File: src/rtl/hex_display_ctrl.sv
// Multi-digit hexadecimal display controller for active-low 7-segment pins.
// A packed value is captured on a load handshake and converted one digit per
// cycle, most significant first, through one shared decoder into per-digit
// segment registers. Optional leading-zero blanking and per-digit blinking.
module hex_display_ctrl #(
    parameter int NUM_DIGITS = 6,
    parameter int BLINK_DIV  = 25_000_000,
    parameter int BLINK_W    = 25
) (
    input  logic                      clock,
    input  logic                      resetn,
    input  logic [4*NUM_DIGITS-1:0]   value,
    input  logic                      load,
    input  logic                      lz_blank,
    input  logic                      blink_en,
    input  logic [NUM_DIGITS-1:0]     blink_mask,
    output logic                      ready,
    output logic [7*NUM_DIGITS-1:0]   hex
);

    localparam int         IDX_W     = (NUM_DIGITS > 1) ? $clog2(NUM_DIGITS) : 1;
    localparam logic [6:0] SEG_BLANK = 7'h7F;

    typedef enum logic {
        S_IDLE = 1'b0,
        S_CONV = 1'b1
    } state_t;

    // Shared hex-to-segment decoder, active-low {g,f,e,d,c,b,a}.
    function automatic logic [6:0] decode_nibble(input logic [3:0] nib);
        logic [6:0] seg;
        case (nib)
            4'h0:    seg = 7'h40;
            4'h1:    seg = 7'h79;
            4'h2:    seg = 7'h24;
            4'h3:    seg = 7'h30;
            4'h4:    seg = 7'h19;
            4'h5:    seg = 7'h12;
            4'h6:    seg = 7'h02;
            4'h7:    seg = 7'h78;
            4'h8:    seg = 7'h00;
            4'h9:    seg = 7'h10;
            4'hA:    seg = 7'h08;
            4'hB:    seg = 7'h03;
            4'hC:    seg = 7'h46;
            4'hD:    seg = 7'h21;
            4'hE:    seg = 7'h06;
            default: seg = 7'h0E;
        endcase
        return seg;
    endfunction

    // Conversion state.
    state_t                    r_state;
    logic [4*NUM_DIGITS-1:0]   r_val;
    logic                      r_lz;
    logic [IDX_W-1:0]          r_idx;
    logic                      r_lead;
    logic [6:0]                r_seg [NUM_DIGITS];

    // Blink timebase.
    logic [BLINK_W-1:0]        r_bcnt;
    logic                      r_phase;

    // Next-state / datapath control.
    state_t                    w_state_nxt;
    logic [4*NUM_DIGITS-1:0]   w_val_nxt;
    logic                      w_lz_nxt;
    logic [IDX_W-1:0]          w_idx_nxt;
    logic                      w_lead_nxt;
    logic                      w_seg_we;
    logic [6:0]                w_seg_wdata;
    logic [3:0]                w_nibble;
    logic                      w_blank_digit;
    logic                      w_bcnt_wrap;

    // Nibble currently being converted and whether it is a blankable leading zero.
    assign w_nibble      = r_val[4*int'(r_idx) +: 4];
    assign w_blank_digit = r_lz && r_lead && (w_nibble == 4'h0) && (r_idx != '0);
    assign w_bcnt_wrap   = (r_bcnt == BLINK_W'(BLINK_DIV - 1));

    assign ready = (r_state == S_IDLE);

    // Next-state logic: capture in IDLE, one digit write per cycle in CONV.
    always_comb begin
        // NOTE: every output of this block gets a default first so no path leaves
        // a signal unassigned, which would otherwise infer a latch.
        w_state_nxt = r_state;
        w_val_nxt   = r_val;
        w_lz_nxt    = r_lz;
        w_idx_nxt   = r_idx;
        w_lead_nxt  = r_lead;
        w_seg_we    = 1'b0;
        w_seg_wdata = SEG_BLANK;

        case (r_state)
            S_IDLE: begin
                if (load) begin
                    w_val_nxt   = value;
                    w_lz_nxt    = lz_blank;
                    w_idx_nxt   = IDX_W'(NUM_DIGITS - 1);
                    w_lead_nxt  = 1'b1;
                    w_state_nxt = S_CONV;
                end
            end
            S_CONV: begin
                w_seg_we = 1'b1;
                if (w_blank_digit) begin
                    w_seg_wdata = SEG_BLANK;
                end else begin
                    w_seg_wdata = decode_nibble(w_nibble);
                    w_lead_nxt  = 1'b0;
                end
                if (r_idx == '0) begin
                    w_state_nxt = S_IDLE;
                end else begin
                    w_idx_nxt = r_idx - 1'b1;
                end
            end
            default: w_state_nxt = S_IDLE;
        endcase
    end

    // FSM and capture registers.
    always_ff @(posedge clock or negedge resetn) begin
        // NOTE: sequential state is updated with non-blocking assignments so every
        // register samples the pre-edge values, independent of statement order.
        if (!resetn) begin
            r_state <= S_IDLE;
            r_val   <= '0;
            r_lz    <= 1'b0;
            r_idx   <= '0;
            r_lead  <= 1'b0;
        end else begin
            r_state <= w_state_nxt;
            r_val   <= w_val_nxt;
            r_lz    <= w_lz_nxt;
            r_idx   <= w_idx_nxt;
            r_lead  <= w_lead_nxt;
        end
    end

    // Per-digit segment registers, written in place by the converter.
    always_ff @(posedge clock or negedge resetn) begin
        // NOTE: this small register array is reset deliberately: the display must
        // go dark at once on reset and an aborted conversion must leave no digits.
        if (!resetn) begin
            for (int k = 0; k < NUM_DIGITS; k++) begin
                r_seg[k] <= SEG_BLANK;
            end
        end else if (w_seg_we) begin
            r_seg[r_idx] <= w_seg_wdata;
        end
    end

    // Free-running blink counter; phase flips on every wrap.
    always_ff @(posedge clock or negedge resetn) begin
        if (!resetn) begin
            r_bcnt  <= '0;
            r_phase <= 1'b0;
        end else if (w_bcnt_wrap) begin
            r_bcnt  <= '0;
            r_phase <= ~r_phase;
        end else begin
            r_bcnt  <= r_bcnt + 1'b1;
        end
    end

    // Output mux: blinking digits are forced dark during the active phase.
    always_comb begin
        hex = '1;
        for (int k = 0; k < NUM_DIGITS; k++) begin
            if (blink_en && blink_mask[k] && r_phase) begin
                hex[7*k +: 7] = SEG_BLANK;
            end else begin
                hex[7*k +: 7] = r_seg[k];
            end
        end
    end

endmodule
File: config.mk
export PLATFORM = asap7
export DESIGN_NAME = hex_display_ctrl
export DESIGN_NICKNAME = d
export VERILOG_FILES = /design/src/rtl/hex_display_ctrl.sv
export SDC_FILE = /design/constraint.sdc
export NUM_CORES = 1
export LEC_CHECK = 0
export ABC_CLOCK_PERIOD_IN_PS = 1180
export BUFFER_PORTS_ARGS = -buffer_cell BUFx4_ASAP7_75t_R
export CORE_ASPECT_RATIO = 0.6
export CORE_MARGIN = 1.2
export CORE_UTILIZATION = 58
export CORNER = TC
export CTS_CLUSTER_SIZE = 28
export DETAILED_ROUTE_END_ITERATION = 7
export GPL_TIMING_DRIVEN = 0
export PLACE_DENSITY = 0.82
export SLEW_MARGIN = 20
export SYNTH_ARGS = -nofsm -noshare
export SYNTH_HDL_FRONTEND = slang
export SYNTH_SLANG_ARGS = --single-unit
File: constraint.sdc
# times in ps, capacitances in fF
create_clock -name clock -period 1180 [get_ports clock]
set_clock_uncertainty 10 [all_clocks]
set_input_delay 118 -clock clock [delete_from_list [all_inputs] [get_ports clock]]
set_output_delay 118 -clock clock [all_outputs]
set_load 0.5 [all_outputs]
==> results of run 1 <==
kinds of logic after synthesis:
logic type | Yosys count | share of synthesized area, %
AND/OR/NAND/NOR | 210 | 25.6
AO/OA/AOI/OAI | 116 | 17.4
flip-flops | 98 | 50.6
buffers and inverters | 37 | 3.00
XOR/XNOR | 15 | 3.28
other | 1 | 0.0596
sequential cells by signal, indices dropped and copies added, names as in the netlist:
register and flops:
r_seg 42, r_bcnt 25, r_val 24, r_idx 3, r_lead 1, r_lz 1
r_phase 1, r_state 1
placed cells by master, fill, tap and decap left out:
cell type,n
CKINVDCx6p67,1
OR4x1,8
DFFASRHQNx1,98
AOI22x1,3
INVx3,2
BUFx16f,2
OA22x2,1
BUFx2,21
OA33x2,5
AND4x1,4
INVx1,17
OR2x2,6
AND3x1,10
AO221x1,4
XOR2x2,13
OR5x1,5
NOR2x1,27
XNOR2x2,2
AOI21x1,13
OA21x2,35
NOR3x1,1
AND2x4,1
OR3x1,11
NAND2x1,92
AOI211x1,1
BUFx4,86
AND2x2,45
OA31x2,1
AO21x1,31
OAI21x1,13
AO31x2,1
INVx6,1
INVx4,1
AO32x1,1
OA211x2,7
TIEHIx1,98
power by group:
part	switching (mW)	internal (mW)	leakage (nW)
Sequential	0.0293	0.142	16.8
Clock	0.0337	0.0172	1.73
Combinational	0.157	0.163	42.5
Total	0.221	0.323	61.1
per-stage QoR:
step                      hold slack (ps)  instance area [sq um]
after floorplan                      47.0                   77.6
after global placement               49.1                   87.3
after detailed placement             49.4                   87.3
after CTS                            48.5                   89.0
after global routing                 47.0                   89.6
final                                48.1                   89.6
worst register-to-register path: stages, from the launching register on:
cell         delay [ps]
DFFASRHQNx1          81
OR5x1                70
OR4x1                65
OR4x1                64
OR4x1                54
OR2x2                30
XOR2x2               34
AND2x4               18
layer usage:
layer | GRT usage (%) | vias up
M1 | - | 1887
M2 | 24.3 | 2830
M3 | 16.7 | 414
M4 | 3.42 | 63
M5 | 2.14 | 0
M6 | 0 | 0
M7 | 0 | -
cell type report:
| class | count | area (sq um) |
|---|---|---|
| multi-input cells | 341 | 34.0 |
| fillers | 645 | 31.5 |
| clock inverters | 5 | 0.700 |
| plain buffers | 20 | 1.46 |
| inverters | 17 | 0.744 |
| clock buffers | 10 | 0.991 |
| repair buffers | 79 | 8.50 |
| flip-flops and latches | 98 | 37.1 |
| tie cells | 98 | 4.29 |
| well taps | 62 | 1.81 |
worst min path at each step:
stage / from / endpoint / slack (ps) / cells after the start
2_1_floorplan: r_lead / r_lead / 47 / 1
3_3_place_gp: r_lead / r_lead / 49 / 1
3_5_place_dp: r_lead / r_lead / 49 / 1
4_1_cts: r_lead / r_lead / 48 / 1
5_1_grt: resetn / r_bcnt[9] / 47 / 1
6_report: r_lead / r_lead / 48 / 1
==> results.md, run 1 <==
* Die span in y at 11.1 microns
* Mean Syn Cell Area at 0.154 sq um
* Most frequent cell after synthesis: DFFASRHQNx1
* Largest net degree at the start of global routing at 99
* Crit path cell chain: OR5x1 -> OR4x1 -> OR4x1 -> OR4x1 -> OR2x2 -> XOR2x2 -> AND2x4
* CTS resizes at 0
* VDD IR max at approximately 2600 uV
* Die Wd at approximately 17 microns
* Post-route setup TNS at 0 ps
* Hpwl dp at roughly 1.1 mm
* Via density at around 7
* Share of cells above drive strength 1 at between 30% and 40%
* Yosys cell types at 30
* Worst hold path class: reg -> reg
* Worst path buffer plus inverter count at 0
* Status: completed
* Setup WS post-layout at 739 ps
* Placed cells at 713
* Final period utilization at 37.4%
* Routed wl M4 at 201 microns
* Ys async rst share at 100%
* Top cells by area, synth: DFFASRHQNx1 51%, NAND2x1 11%, AND2x2 5.4%, OA21x2 4.9%, AO21x1 3.7%
* H-tree Lvls at 3
* Worst slew pin tran at 114 ps
* Seq/Total Area, Yosys at 50.6%
* Syn Inst Count at 477
* Slew Viols, Final at 0
* TritonCTS clock tree: built
* CP top delay family: simple AND/OR/NAND/NOR gates
* Worst Reg2Reg Path Length in Cells at 7
* Slew margin rel. at 64.4%
* Total I/O pin count at 78
* Reg2reg end: r_bcnt[24]
* Clk buf depth at 2
* Synth area leader: DFFASRHQNx1
* WL M2 at roughly 540 microns
* Clock Sinks at 98
* P per Cell Area at between 6000 and 7000 nW/um^2
* Vias in the first global route at ~4600
* First-pass GRT wire length at 2.29 mm
* Nets at between 600 and 700
* #FFs+latches synth at 98
* Clock transition at path regs at slightly above 30 ps
* Post-Syn Area at 73.4 sq um
* Total of max-cap violations at 0
* Pre-CTS WS at 750 ps
* FMAX at approximately 2.3 GHz
* Unrepaired setup endpoints after global routing: no
* FF-to-FF setup slack at 739 ps
* CP Launch Type: flip-flop
* Commonest register cell after synthesis: DFFASRHQNx1
* Clock root cell: BUFx4
* Max stage delay on crit path at 81 ps
* Design Power at roughly 0.54 mW
* Crit path DAT at ~480 ps
* Critical path class: reg -> reg
* DRC viols at 0
* Leakage at 61.1 nW
* Post-layout min period at approximately 440 ps
* Yosys top cell area share at 50.6%
* Critical Path Fanout Max at 7
* DR pass1 iterations at 4
* Number of hold buffers added after cts at 0
* CP most frequent cell: OR4x1
* Die area at between 150 and 200 sq um
* Final wirelength at roughly 1.4 mm
* WL/cell at 1.98 microns
* Cell row count at 31
* RR Startpoint: r_bcnt[0]
* Clk Latency, worst-skew pair at 67 ps
* Setup Buffers After CTS at 0
* CP endpoint: r_bcnt[24]
* Synth top cells by count: 98 x DFFASRHQNx1, 92 x NAND2x1, 45 x AND2x2, 35 x OA21x2, 31 x AO21x1
* Port Buf Inserts at 77
* Highest Signal Layer: M5
* Area Growth Syn to Fin at 22.1%
* Crit path from: r_bcnt[0]
* Starting DRT DRC Count at 102
* Synthesis warning total at 1
* Slowest-stage cell, CP: DFFASRHQNx1
* ANT nets after route at 0
* CP required at 1222 ps
* Total grt overflow at 0
* CP Capture Type: flip-flop
* CTS buffer count at 9
* Ant diodes at 0
* Initial Util at 60.6%
* Vias at about 5200
* M3 WL post-DR at 652 microns
* Core box area at 121 sq um
* Gp weighted congestion at 0.565
* Hold Vio Cnt, Final at 0
* Final setup violation count at 0
* Crit path depth at 7
* Total GRT Usage at 9.42%
* Finished Core Util at about three quarters
* Final cell count without fillers at 730
No activity file was read; power rests on OpenSTA's default activity.
==> inputs of run 2 (changes only) <==
--- a/config.mk
+++ b/config.mk
@@ -5,16 +5,17 @@
 export SDC_FILE = /design/constraint.sdc
 export NUM_CORES = 1
 export LEC_CHECK = 0
-export ABC_CLOCK_PERIOD_IN_PS = 1180
+export ABC_AREA = 1
+export ABC_CLOCK_PERIOD_IN_PS = 370
 export BUFFER_PORTS_ARGS = -buffer_cell BUFx4_ASAP7_75t_R
 export CORE_ASPECT_RATIO = 0.6
 export CORE_MARGIN = 1.2
-export CORE_UTILIZATION = 58
+export CORE_UTILIZATION = 53
 export CORNER = TC
 export CTS_CLUSTER_SIZE = 28
 export DETAILED_ROUTE_END_ITERATION = 7
 export GPL_TIMING_DRIVEN = 0
-export PLACE_DENSITY = 0.82
+export PLACE_DENSITY = 0.78
 export SLEW_MARGIN = 20
 export SYNTH_ARGS = -nofsm -noshare
 export SYNTH_HDL_FRONTEND = slang
==> constraint.sdc (replaced) <==
# times in ps, capacitances in fF
create_clock -name clock -period 370 [get_ports clock]
set_clock_uncertainty 10 [all_clocks]
set_input_delay 37 -clock clock [delete_from_list [all_inputs] [get_ports clock]]
set_output_delay 37 -clock clock [all_outputs]
set_load 0.5 [all_outputs]
==> results.md, run 2 <==
* Core box area at 145 sq um (+20%)
* Vias in the first global route at 5221 (+12%)
* Synthesis warning total at 1 (unchanged)
* CP Capture Type: flip-flop
* Design area at 103 sq um (+15%)
* Leakage at 72.8 nW (+19%)
* Clk buf depth at 2 (unchanged)
* Largest register FFs at 42 (unchanged)
* Final period utilization at 97.6% (+60 points)
* CP Launch Type: flip-flop
* Syn Inst Count at 549 (+15%)
* Post-layout min period at 361 ps (-79.9 ps)
* Slowest-stage cell, CP: DFFASRHQNx1
* DR pass1 iterations at 4 (unchanged)
* Starting DRT DRC Count at 84 (-18%)
* Via density at 6.56 (-7.8%)
* Largest net degree at the start of global routing at 38 (-62%)
* Design Power at 1.94 mW (+260%)
* Initial Util at 55.4% (-5.2 points)
* FMAX at 2.77 GHz (+22%)
* Compound-Gate Fraction of Synth Area at 13.3% (-4.1 points)
* Die area at 219 sq um (+16%)
* Worst path buffer plus inverter count at 3 (+3)
* CP top delay family: simple AND/OR/NAND/NOR gates
* Worst slew pin tran at 132 ps (+18.1 ps)
* H-tree Lvls at 3 (unchanged)
* Clk Latency, worst-skew pair at 67 ps (about the same)
* Placed inst area at 95.4 sq um (+9.2%)
* Commonest register cell after synthesis: DFFASRHQNx1
* #FFs+latches synth at 98 (unchanged)
* Die Wd at 18.3 microns (+8.1%)
* First-pass GRT wire length at 2.67 mm (+16%)
* Total of max-cap violations at 0 (unchanged)
* Seq/Total Area, Yosys at 46.2% (-4.4 points)
* M3 WL post-DR at 737 microns (+13%)
* WL M2 at 704 microns (+29%)
* Ys async rst share at 100% (unchanged)
* Hpwl dp at 1.21 mm (+11%)
* Mean Syn Cell Area at 0.146 sq um (-4.8%)
* Total I/O pin count at 78 (unchanged)
* Crit path DAT at 397 ps (-86 ps)
* Main combinational cell family by area after synthesis: simple AND/OR/NAND/NOR gates
* Clock root cell: BUFx4
* Routed wl M4 at 175 microns (-13%)
* Critical Path Fanout Max at 10 (+3)
* Yosys top cell area share at 46.2% (-4.4 points)
* Top cells by area, synth: DFFASRHQNx1 46%, NAND2x1 9.9%, AOI21x1 7.5%, AND2x2 5.5%, NOR2x1 5.3%
* TritonCTS clock tree: built
* CP required at 406 ps (-816 ps)
* Synth area leader: DFFASRHQNx1
* Slew margin rel. at 58.7% (-5.7 points)
* Cell row count at 34 (+9.7%)
* Critical path class: reg -> reg
* Yosys cell types at 33 (+10%)
* Slew Viols, Final at 0 (unchanged)
* Clock transition at path regs at 29 ps (-2 ps)
* Clock Sinks at 98 (unchanged)
* Vias at 5767 (+11%)
* Share of cells above drive strength 1 at 34.4% (-0.18 points)
* Most frequent cell after synthesis: DFFASRHQNx1
* Xor-xnor portion of the synthesized cell area at 2.39% (-0.88 points)
* CTS buffer count at 9 (unchanged)
* Nets at 842 (+20%)
* Total GRT Usage at 9.42% (about the same)
* Crit path cell chain: BUFx12f -> BUFx6f -> NAND2x1 -> NAND3x2 -> NAND2x1 -> NOR2x2 -> NOR2x2 -> NOR2x1 -> NOR2x1 -> AOI21x1 -> BUFx3 -> AOI21x1
* Post-synthesis simple-gate area fraction at 32.6% (+6.9 points)
* Port Buf Inserts at 77 (unchanged)
* P per Cell Area at 18800 nW/um^2 (+210%)
* ANT nets after route at 0 (unchanged)
* Max stage delay on crit path at 72 ps (-9 ps)
* Biggest regs: r_seg: 42 flops, r_bcnt: 25 flops, r_val: 24 flops
* Area share of fa/ha/maj cells after synthesis at 0% (unchanged)
* Gp weighted congestion at 0.560 (-0.94%)
* Final setup violation count at 0 (unchanged)
* Total grt overflow at 0 (unchanged)
* Final wirelength at 1.67 mm (+16%)
* Worst hold path class: in -> reg
* Synth top cells by count: 98 x DFFASRHQNx1, 91 x NAND2x1, 52 x AOI21x1, 51 x AND2x2, 49 x NOR2x1
* DRC viols at 0 (unchanged)
* Post-Syn Area at 80.4 sq um (+9.6%)
* WL/cell at 1.90 microns (-4.0%)
* Area Growth Syn to Fin at 28.2%
* Largest Register: r_seg
* Hold Vio Cnt, Final at 0 (unchanged)
* VDD IR max at 9100 uV (+250%)
* Die span in y at 11.9 microns (+7.5%)
* Most frequent cells in the layout: 98 x DFFASRHQNx1, 98 x TIEHIx1, 90 x NAND2x1, 86 x BUFx4, 67 x BUFx2
* Status: completed
* Ant diodes at 0 (unchanged)
-- run 2: final cells by class --
type,instances,area (sq um)
repair buffers,150,14.4
flip-flops and latches,98,37.1
clock inverters,3,0.262
plain buffers,23,2.20
multi-input cells,378,39.2
tie cells,98,4.29
clock buffers,12,1.40
fillers,755,42.1
well taps,68,1.98
inverters,49,2.30
-- run 2: what timing repair did --
action                     CTS  global route
setup buffers               12            12
hold buffers                39             8
setup endpoints to repair   36            36
pin swaps                    1             3
hold endpoints to repair    53             8
gates resized for setup      0             7
-- run 2: cells by family after synthesis --
| logic type | after synthesis |
|---|---|
| and+or+nand+nor | 266 |
| xor gates and xnor gates | 12 |
| DFF | 98 |
| buffers and inverters | 72 |
| other | 1 |
| AOI/OAI and AO/OA | 100 |
-- run 2: power breakdown --
part | internal (mW) | switching [mW]
registers | 0.448 | 0.0901
clock network | 0.0734 | 0.104
logic | 0.575 | 0.646
-- run 2: worst paths after layout --
check / start / to / slack (ps) / depth (start not counted)
min: value[7] / r_val[7] / 4 / 3
max: r_idx[0] / r_seg[14] / 9 / 12
min in group asynchronous: resetn / r_seg[23] / 11 / 4
min reg2reg: r_bcnt[0] / r_bcnt[0] / 43 / 0
max reg2reg: r_idx[0] / r_seg[14] / 9 / 12
max in group asynchronous: resetn / r_seg[24] / 217 / 5
-- run 2: through the flow --
stage	std cells	util [%]	hold slack, ps	setup slack, ps	setup TNS [ps]
3_3_place_gp	791	65.1	42.2	-32.0	-936
3_5_place_dp	793	65.7	42.8	-39.9	-1219
5_1_grt	879	71.0	0.141	-1.03	-2.25
4_1_cts	859	69.5	0.100	1.59	0
2_1_floorplan	646	-	0.332	8.64	0
6_report	879	71.0	3.56	8.87	0
-- run 2: tightest hold or removal path, stage by stage --
cell    delay [ps]
BUFx2           15
BUFx4           24
AO21x1          21
-- run 2: layer usage --
| metal | share of wire (%) | vias to the layer above | GRT usage, % |
|---|---|---|---|
| M5 | 2.9 | 0 | 2.17 |
| M4 | 10 | 43 | 2.17 |
| M2 | 42 | 3178 | 25.1 |
| M7 | 0 | - | 0 |
| M1 | - | 2163 | - |
| M3 | 44 | 383 | 16.8 |
| M6 | 0 | 0 | 0 |
==> inputs of run 3 (changes only) <==
--- a/config.mk
+++ b/config.mk
@@ -5,17 +5,17 @@
 export SDC_FILE = /design/constraint.sdc
 export NUM_CORES = 1
 export LEC_CHECK = 0
-export ABC_AREA = 1
 export ABC_CLOCK_PERIOD_IN_PS = 370
 export BUFFER_PORTS_ARGS = -buffer_cell BUFx4_ASAP7_75t_R
 export CORE_ASPECT_RATIO = 0.6
 export CORE_MARGIN = 1.2
-export CORE_UTILIZATION = 53
+export CORE_UTILIZATION = 54
 export CORNER = TC
+export CTS_BUF_LIST = BUFx4_ASAP7_75t_R
 export CTS_CLUSTER_SIZE = 28
 export DETAILED_ROUTE_END_ITERATION = 7
 export GPL_TIMING_DRIVEN = 0
-export PLACE_DENSITY = 0.78
+export PLACE_DENSITY = 0.8
 export SLEW_MARGIN = 20
 export SYNTH_ARGS = -nofsm -noshare
 export SYNTH_HDL_FRONTEND = slang
==> results.md, run 3 (same netlist as run 1, synthesis figures left out) <==
* Status: completed
* Total I/O pin count at 78 (unchanged)
* Clock Sinks at 98 (unchanged)
* Critical Path Fanout Max at 3 (-7)
* Die area at 199 sq um (-8.7%)
* Routed wl M4 at 180 microns (+2.9%)
* Clock root cell: BUFx4
* Largest net degree at the start of global routing at 38 (unchanged)
* Power share of the clock group at 9.6% (+0.4 points)
* VDD IR max at 7070 uV (-22%)
* DRC viols at 0 (unchanged)
* Largest register FFs at 42 (unchanged)
* Area Growth Syn to Fin at 30.2%
* ANT nets after route at 0 (unchanged)
* Clk Latency, worst-skew pair at 69 ps (+2 ps)
* Pre-CTS WS at -51.4 ps (-11.5 ps)
* Total GRT Usage at 9.45% (+0.033 points)
* FMAX at 2.73 GHz (-1.4%)
* Max stage delay on crit path at 70 ps (about the same)
* Via density at 6.81 (+3.7%)
* Clk buf depth at 2 (unchanged)
* Int Pwr at 1.07 mW (-2.5%)
* First-pass GRT wire length at 2.48 mm (-7.3%)
* Post-layout min period at 366 ps (+5.06 ps)
* Final period utilization at 99.0% (+1.4 points)
* CP most frequent cell: OR4x1
* Port Buf Inserts at 77 (unchanged)
* Starting DRT DRC Count at 165 (+96%)
* Crit path DAT at 412 ps (+15 ps)
* P per Cell Area at 18800 nW/um^2 (+0.21%)
* Slew margin rel. at 74.9% (+16 points)
* Final wirelength at 1.56 mm (-6.7%)
* M3 WL post-DR at 709 microns (-3.8%)
* Largest Register: r_seg
* CP top delay family: simple AND/OR/NAND/NOR gates
* Slew Viols, Final at 0 (unchanged)
* WL/cell at 1.95 microns (+2.6%)
* Worst path buffer plus inverter count at 0 (-3)
* Core box area at 129 sq um (-11%)
* Worst hold path class: in -> reg
* H-tree Lvls at 3 (unchanged)
* Hpwl dp at 1.12 mm (-7.5%)
* Total grt overflow at 0 (unchanged)
* Comb power frac at 60.0% (-3.1 points)
* Setup WS post-layout at 3.81 ps (-5.06 ps)
* Finished Core Util at 73.9% (+2.9 points)
* WL M2 at 613 microns (-13%)
* Critical path class: reg -> reg
* Sw Ratio at 40.6% (-2.8 points)
* Most frequent cells in the layout: 98 x DFFASRHQNx1, 98 x TIEHIx1, 91 x NAND2x1, 87 x BUFx4, 65 x BUFx2
* Vias in the first global route at 4930 (-5.6%)
* Sequential Power Share at 30.4% (+2.6 points)
* Psw at 0.729 mW (-13%)
* Share of cells above drive strength 1 at 42.0% (+7.6 points)
* Die span in y at 11.4 microns (-4.3%)
* Initial Util at 56.8% (+1.4 points)
* Hold Vio Cnt, Final at 0 (unchanged)
* Unrepaired setup endpoints after global routing: no
* Die Wd at 17.5 microns (-4.7%)
* CP required at 416 ps (+10 ps)
* Final cell count without fillers at 799 (-9.1%)
* CP Capture Type: flip-flop
* Ant diodes at 0 (unchanged)
* Nets at 765 (-9.1%)
* Placed cells at 717 (-9.6%)
* TritonCTS clock tree: built
* Cell row count at 32 (-5.9%)
* Clock transition at path regs at 34 ps (+5 ps)
* Vias at 5438 (-5.7%)
* Final setup violation count at 0 (unchanged)
* Crit path cell chain: OR5x1 -> OR4x2 -> OR4x1 -> OR4x1 -> OR2x2 -> XOR2x2 -> AND2x4
* Slowest-stage cell, CP: DFFASRHQNx1
* CP Launch Type: flip-flop
* Leakage at 68.5 nW (-6.0%)
* DR pass1 iterations at 6 (+2)
* Biggest regs: r_seg: 42 flops, r_bcnt: 25 flops, r_val: 24 flops
* Worst slew pin tran at 80.2 ps (-51.9 ps)
* Gp weighted congestion at 0.586 (+4.6%)
* CTS buffer count at 9 (unchanged)
* Total of max-cap violations at 0 (unchanged)
-- run 3: cell types whose count changed in the layout (fill, tap and decap cells not counted), moves of 6 or more --
cell     previous run  this run
NOR2x1             48        27
AND2x2             51        45
NOR2x2              8         0
INVx1              44        14
NAND3x2             7         0
OA211x2             0         7
OA21x2              1        35
AOI21x1            52        13
NAND3x1            11         0
AND3x1             21        10
AO21x1             37        30
-- run 3: layout make-up --
class	count	area (sq um)
multi-input combinational	341	34.3
clock buffer	10	1.02
inverter	17	0.802
sequential	98	37.1
clock inverter	6	0.816
timing repair buffer	148	13.9
tie	98	4.29
fill	626	33.7
buffer	17	1.44
tap	64	1.87
-- run 3: metrics by stage --
stage	setup TNS [ps]	area, sq um	power (mW)	hold WS [ps]
finish	0	95.6	1.80	0.837
global route	0	95.6	1.86	0.198
CTS	0	93.9	1.77	0.219
detailed placement	-894	88.1	1.58	47.0
global placement	-677	87.4	1.56	48.5
floorplan	-30.7	77.7	1.32	0.332
-- run 3: power groups by stage --
stage	logic (mW)	clock network, mW	registers [mW]
3_5_place_dp	1.02	0	0.556
6_report	1.08	0.173	0.547
3_3_place_gp	1.00	0	0.557
5_1_grt	1.13	0.184	0.554
4_1_cts	1.05	0.175	0.547
2_1_floorplan	0.778	0	0.544
-- run 3: routing by layer --
metal	GRT usage (%)	vias to the layer above	share of wire, %
M7	0	-	0
M3	17.0	413	46
M6	0	0	0
M1	-	2019	-
M2	24.4	2939	39
M4	3.05	67	12
M5	2.29	0	3.4
-- run 3: final timing paths --
| path | from | endpoint | slack (ps) | cells past startpoint |
|---|---|---|---|---|
| max | r_bcnt[4] | r_bcnt[24] | 4 | 7 |
| min | value[17] | r_val[17] | 0.8 | 3 |
| min reg2reg | r_lead | r_lead | 48 | 1 |
| min in group asynchronous | resetn | r_seg[1] | 7 | 3 |
| max reg2reg | r_bcnt[4] | r_bcnt[24] | 4 | 7 |
| max in group asynchronous | resetn | r_seg[24] | 209 | 5 |
-- run 3: timing repair --
action / in CTS / in global routing
pin swaps: 4 / 3
gates resized for setup: 13 / 6
hold buffers: 39 / 13
setup buffers: 10 / 7
hold endpoints to repair: 59 / 13
setup endpoints to repair: 47 / 29
-- run 3: worst reg2reg max path, stage by stage, from the launching register on --
cell         delay [ps]
DFFASRHQNx1          70
OR5x1                57
OR4x2                48
OR4x1                46
OR4x1                45
OR2x2                28
XOR2x2               33
AND2x4               18
